[src/rtl/fifo_ctrl_pkg.sv]
// Shared definitions for the FIFO read-side controllers.
// Holds the state encoding and the default FIFO word width.
package fifo_ctrl_pkg;

    localparam int DEF_DATA_WIDTH = 8;

    localparam logic [1:0] IDLE      = 2'b00;
    localparam logic [1:0] LAUNCH    = 2'b01;
    localparam logic [1:0] WAIT_BUSY = 2'b10;
    localparam logic [1:0] WAIT_DONE = 2'b11;

    typedef enum logic [1:0] {
        ST_IDLE      = IDLE,
        ST_LAUNCH    = LAUNCH,
        ST_WAIT_BUSY = WAIT_BUSY,
        ST_WAIT_DONE = WAIT_DONE
    } state_t;

endpackage

[src/rtl/fifo_tx_drain_ctrl.sv]
// Drains the FIFO into UART_TX one word per frame; strobes appear one cycle after the IDLE decision edge.
// A new pop waits for EN, a non-empty FIFO and an idle UART; a TX that never goes busy is abandoned after BUSY_TIMEOUT cycles.
module fifo_tx_drain_ctrl
    import fifo_ctrl_pkg::*;
#(
    parameter int DATA_WIDTH   = DEF_DATA_WIDTH,
    parameter int BUSY_TIMEOUT = 4,
    parameter int CNT_WIDTH    = 16
) (
    input  logic                  clk,
    input  logic                  rst,
    input  logic                  en,
    input  logic                  clr_err,
    input  logic                  fifo_empty,
    input  logic [DATA_WIDTH-1:0] fifo_rd_data,
    input  logic                  uart_busy,
    output logic                  fifo_rd_inc,
    output logic [DATA_WIDTH-1:0] tx_p_data,
    output logic                  tx_data_valid,
    output logic [CNT_WIDTH-1:0]  tx_count,
    output logic                  timeout_err
);

    localparam int              TO_W     = $clog2(BUSY_TIMEOUT + 1);
    localparam logic [TO_W-1:0] TO_LIMIT = TO_W'(BUSY_TIMEOUT);

    state_t          state;
    state_t          state_nxt;
    logic [TO_W-1:0] to_cnt;
    logic [TO_W-1:0] to_cnt_inc;
    logic            launch;
    logic            to_expire;
    logic            frame_done;

    assign to_cnt_inc = to_cnt + TO_W'(1);

    always_ff @(posedge clk or negedge rst) begin
        if (!rst) begin
            state <= ST_IDLE;
        end else begin
            state <= state_nxt;
        end
    end

    always_comb begin
        state_nxt  = state;
        launch     = 1'b0;
        to_expire  = 1'b0;
        frame_done = 1'b0;
        case (state)
            ST_IDLE: begin
                if (en && !fifo_empty && !uart_busy) begin
                    launch    = 1'b1;
                    state_nxt = ST_LAUNCH;
                end
            end
            ST_LAUNCH: begin
                state_nxt = ST_WAIT_BUSY;
            end
            ST_WAIT_BUSY: begin
                if (uart_busy) begin
                    state_nxt = ST_WAIT_DONE;
                end else if (to_cnt_inc == TO_LIMIT) begin
                    // the popped word is dropped; nothing is counted for it
                    to_expire = 1'b1;
                    state_nxt = ST_IDLE;
                end
            end
            ST_WAIT_DONE: begin
                if (!uart_busy) begin
                    frame_done = 1'b1;
                    state_nxt  = ST_IDLE;
                end
            end
            default: begin
                state_nxt = ST_IDLE;
            end
        endcase
    end

    always_ff @(posedge clk or negedge rst) begin
        if (!rst) begin
            fifo_rd_inc   <= 1'b0;
            tx_data_valid <= 1'b0;
            tx_p_data     <= '0;
            tx_count      <= '0;
            timeout_err   <= 1'b0;
            to_cnt        <= '0;
        end else begin
            fifo_rd_inc   <= launch;
            tx_data_valid <= launch;
            // only the launch edge loads the word, so it holds for the whole frame
            if (launch) begin
                tx_p_data <= fifo_rd_data;
            end
            if (state == ST_LAUNCH) begin
                to_cnt <= '0;
            end else if (state == ST_WAIT_BUSY && !uart_busy) begin
                to_cnt <= to_cnt_inc;
            end
            if (frame_done) begin
                tx_count <= tx_count + CNT_WIDTH'(1);
            end
            if (to_expire) begin
                timeout_err <= 1'b1;
            end else if (clr_err) begin
                timeout_err <= 1'b0;
            end
        end
    end

endmodule

[config.mk]
export PLATFORM = asap7
export DESIGN_NAME = fifo_tx_drain_ctrl
export DESIGN_NICKNAME = d
export VERILOG_FILES = /design/src/rtl/fifo_ctrl_pkg.sv /design/src/rtl/fifo_tx_drain_ctrl.sv
export SDC_FILE = /design/constraint.sdc
export NUM_CORES = 1
export LEC_CHECK = 0
export CAP_MARGIN = 20
export CORE_MARGIN = 1.5
export CORE_UTILIZATION = 32
export CORNER = TC
export CTS_BUF_LIST = BUFx8_ASAP7_75t_R
export DETAILED_ROUTE_END_ITERATION = 8
export DONT_BUFFER_PORTS = 1
export PLACE_DENSITY = 0.53
export SLEW_MARGIN = 20
export SYNTH_ARGS = -nofsm -noshare
export SYNTH_HDL_FRONTEND = slang
export SYNTH_SLANG_ARGS = --single-unit
[constraint.sdc]
# times in ps, capacitances in fF
create_clock -name clk -period 340 [get_ports clk]
set_clock_uncertainty 20 [all_clocks]
set_input_delay 17 -clock clk [delete_from_list [all_inputs] [get_ports clk]]
set_output_delay 17 -clock clk [all_outputs]
set_load 0.5 [all_outputs]
==> results.yml <==
timing:
  relSlewSlack: 0.574
  setup_viol: 0
  hold_viol: 0
  fmax_mhz: 3430
  finalCritPeriodShare: 0.856
  drv_slew: 0
  worst_slew_pin_slew_ps: 136
  period_needed_ps: 291
  rsz0062_at_grt: "no"
  fin_ws_ps: 48.8
  timing.setup.tns_ps: 0
synth:
  async_reset_ff_frac: 1.00
  syn_avg_cell_area_um2: 0.154
  yosysTopAreaCell: "DFFASRHQNx1"
  synth_area_leaders: "DFFASRHQNx1 56%, XNOR2x2 6.8%, INVx1 6.4%"
  ys_types: 20
  syn_area_um2: 21.1
  ys.warnings.count: 1
  synth_top_area_frac: 0.556
  synth-seq-area-share: 0.556
  ys_ff_latch: 31
  syn_inst: 137
  synth_flop_cell: "DFFASRHQNx1"
power_and_ir_drop:
  irDropWorstVdd_mv: 3.26
  leakage_uw: 0.0170
  p_clk_frac: 0.254
  intPower_uw: 297
  pwr-share-comb: 0.313
  p_sw_uw: 124
  swShare: 0.295
  pwr-share-seq: 0.434
  power_density_nw_per_um2: 15100
critical_path:
  critPathMaxFanout: 9
  cpMostUsedCell: "OR5x1"
  cp_slowest_stage_delay_ps: 65
  cp_slowest_cell: "OR4x1"
  crit_path_start_kind: "register"
  regToRegSetupSlack_ps: 49
  required_ps: 348
  cp-end-kind: "register"
  crit_chain: "OR5x1 > OR4x1 > OR5x1 > XNOR2x1"
  crit_type: "register to register"
  arrival_ps: 300
  rr_worst_depth: 4
global_route:
  grt_pass1_vias: 1432
  grt_first_pass_wirelength_um: 661
  grt_max_degree: 32
  overflow: 0
  grt_use_total: 0.0418
floorplan:
  die_area_um2: 124
  num_rows: 29
  core_um2: 63.4
  die_x_um: 11.1
  die_h_um: 11.1
  boundaryPins: 41
  initial_utilization: 0.333
cts:
  insertion_delay_ps: 46
  path_clk_slew_ps: 14
  cts_num_sinks: 31
  htreeDepth: 2
  clockBufferDepth: 2
  cts_root_buf: "BUFx8"
  cts_tree: "built"
  cts_buffers: 5
drt:
  vias: 1400
  ant_nets: 0
  drt-total-wl_um: 394
  drt-pass1-iter-count: 3
  first_iter_violations: 23
  viasPerCell: 5.22
  wire_per_inst_um: 1.47
  drc: 0
place:
  io_buffers: 0
  post-place-ws_ps: 45.6
  dp.final_hpwl_um: 287
  placed_cells: 224
  place_congestion: 0.509
layout:
  layout_commonest_cell: "BUFx2"
  finalNetCount: 223
  postLayoutCoreUtil: 0.439
  multi_input_area_um2: 7.46
  drive_above_1_share: 0.319
  final_cells: 268
  mostFrequentLayoutCells: "36 x BUFx2, 32 x INVx1, 31 x DFFASRHQNx1, 31 x TIEHIx1"
  n_antenna_cell: 0
  synthToLayoutAreaGrowth_pct: 31.9
  ff_latch_area_um2: 11.8
  fillers: 324
flow_run:
  maxCapViolCount: 0
outcome:
  status: "complete, no violations"
hold_path:
  hold_class: "input port to async pin"
[cell usage after synthesis, types with 2 or more instances]
library cell / count
BUFx2: 3
OA21x2: 3
OAI21x1: 7
DFFASRHQNx1: 31
BUFx6f: 2
OR3x1: 10
OR5x1: 3
AND2x2: 4
OR2x2: 3
XNOR2x2: 9
OR4x1: 4
XNOR2x1: 3
AO21x1: 10
NOR2x1: 9
INVx1: 31
[logic make-up after synthesis]
kind of cell / count (synthesis) / share of synthesized area
flip-flops: 31 / 0.556
XOR/XNOR: 13 / 0.101
buffers and inverters: 36 / 0.0883
AO/OA/AOI/OAI: 21 / 0.100
other: 1 / 0.00207
AND/OR/NAND/NOR: 35 / 0.153
[timing repair]
action | 4_1_cts | 5_1_grt
resized for setup | 0 | 0
setup buffers | 0 | 0
hold buffers | 36 | 0
hold endpoints to repair | 45 | 0
[power by group through the flow]
| stage | clock network [uW] | logic, uW | registers, uW |
|---|---|---|---|
| finish | 107 | 132 | 183 |
| global placement | 0 | 109 | 185 |
| global route | 113 | 141 | 186 |
| detailed placement | 0 | 110 | 185 |
| floorplan | 0 | 96.6 | 183 |
| CTS | 109 | 133 | 183 |
[worst max-delay path: cells and delay by family, from the launching register on]
family        cells  cell delay, ps
flops             1              64
simple gates      3             174
xor+xnor          1              14
[registers in the layout (all words and copies together), names as in the netlist]
name	cells
state	2
timeout_err	1
to_cnt	3
tx_count	16
tx_data_valid	1
tx_p_data	8
[per-layer routing]
layer | global-route usage | wire length [um] | vias to the layer above
M1 | - | - | 535
M2 | 0.0848 | 149 | 766
M3 | 0.0812 | 186 | 71
M4 | 0.0208 | 31 | 28
M5 | 0.0178 | 26 | 0
M6 | 0 | 0 | 0
M7 | 0 | 0 | -
[final timing paths]
kind	startpoint	to
worst min register to register	tx_count[15]	tx_count[15]
worst max-delay path	tx_count[0]	tx_count[14]
max in group asynchronous	rst	timeout_err
min in group clk	uart_busy	tx_count[3]
worst min-delay path	rst	tx_count[14]
worst max register to register	tx_count[0]	tx_count[14]
[through the flow]
step                instance area [um^2]  hold WS (ps)  total power, uW
finish                              27.9          3.98              422
detailed placement                  24.0         -23.3              295
CTS                                 27.9          4.14              426
floorplan                           22.4         -24.2              279
global route                        27.9          5.44              440
global placement                    24.0         -23.4              294
[cell type report]
| cell class | instances | area share |
|---|---|---|
| clock buffers | 7 | 0.0440 |
| repair buffers | 40 | 0.107 |
| inverters | 31 | 0.0487 |
| well taps | 58 | 0.0607 |
| flip-flops and latches | 31 | 0.422 |
| tie cells | 31 | 0.0487 |
| multi-input cells | 69 | 0.268 |
| clock inverters | 1 | 0.00157 |
Power figures use the tool's default switching activity.
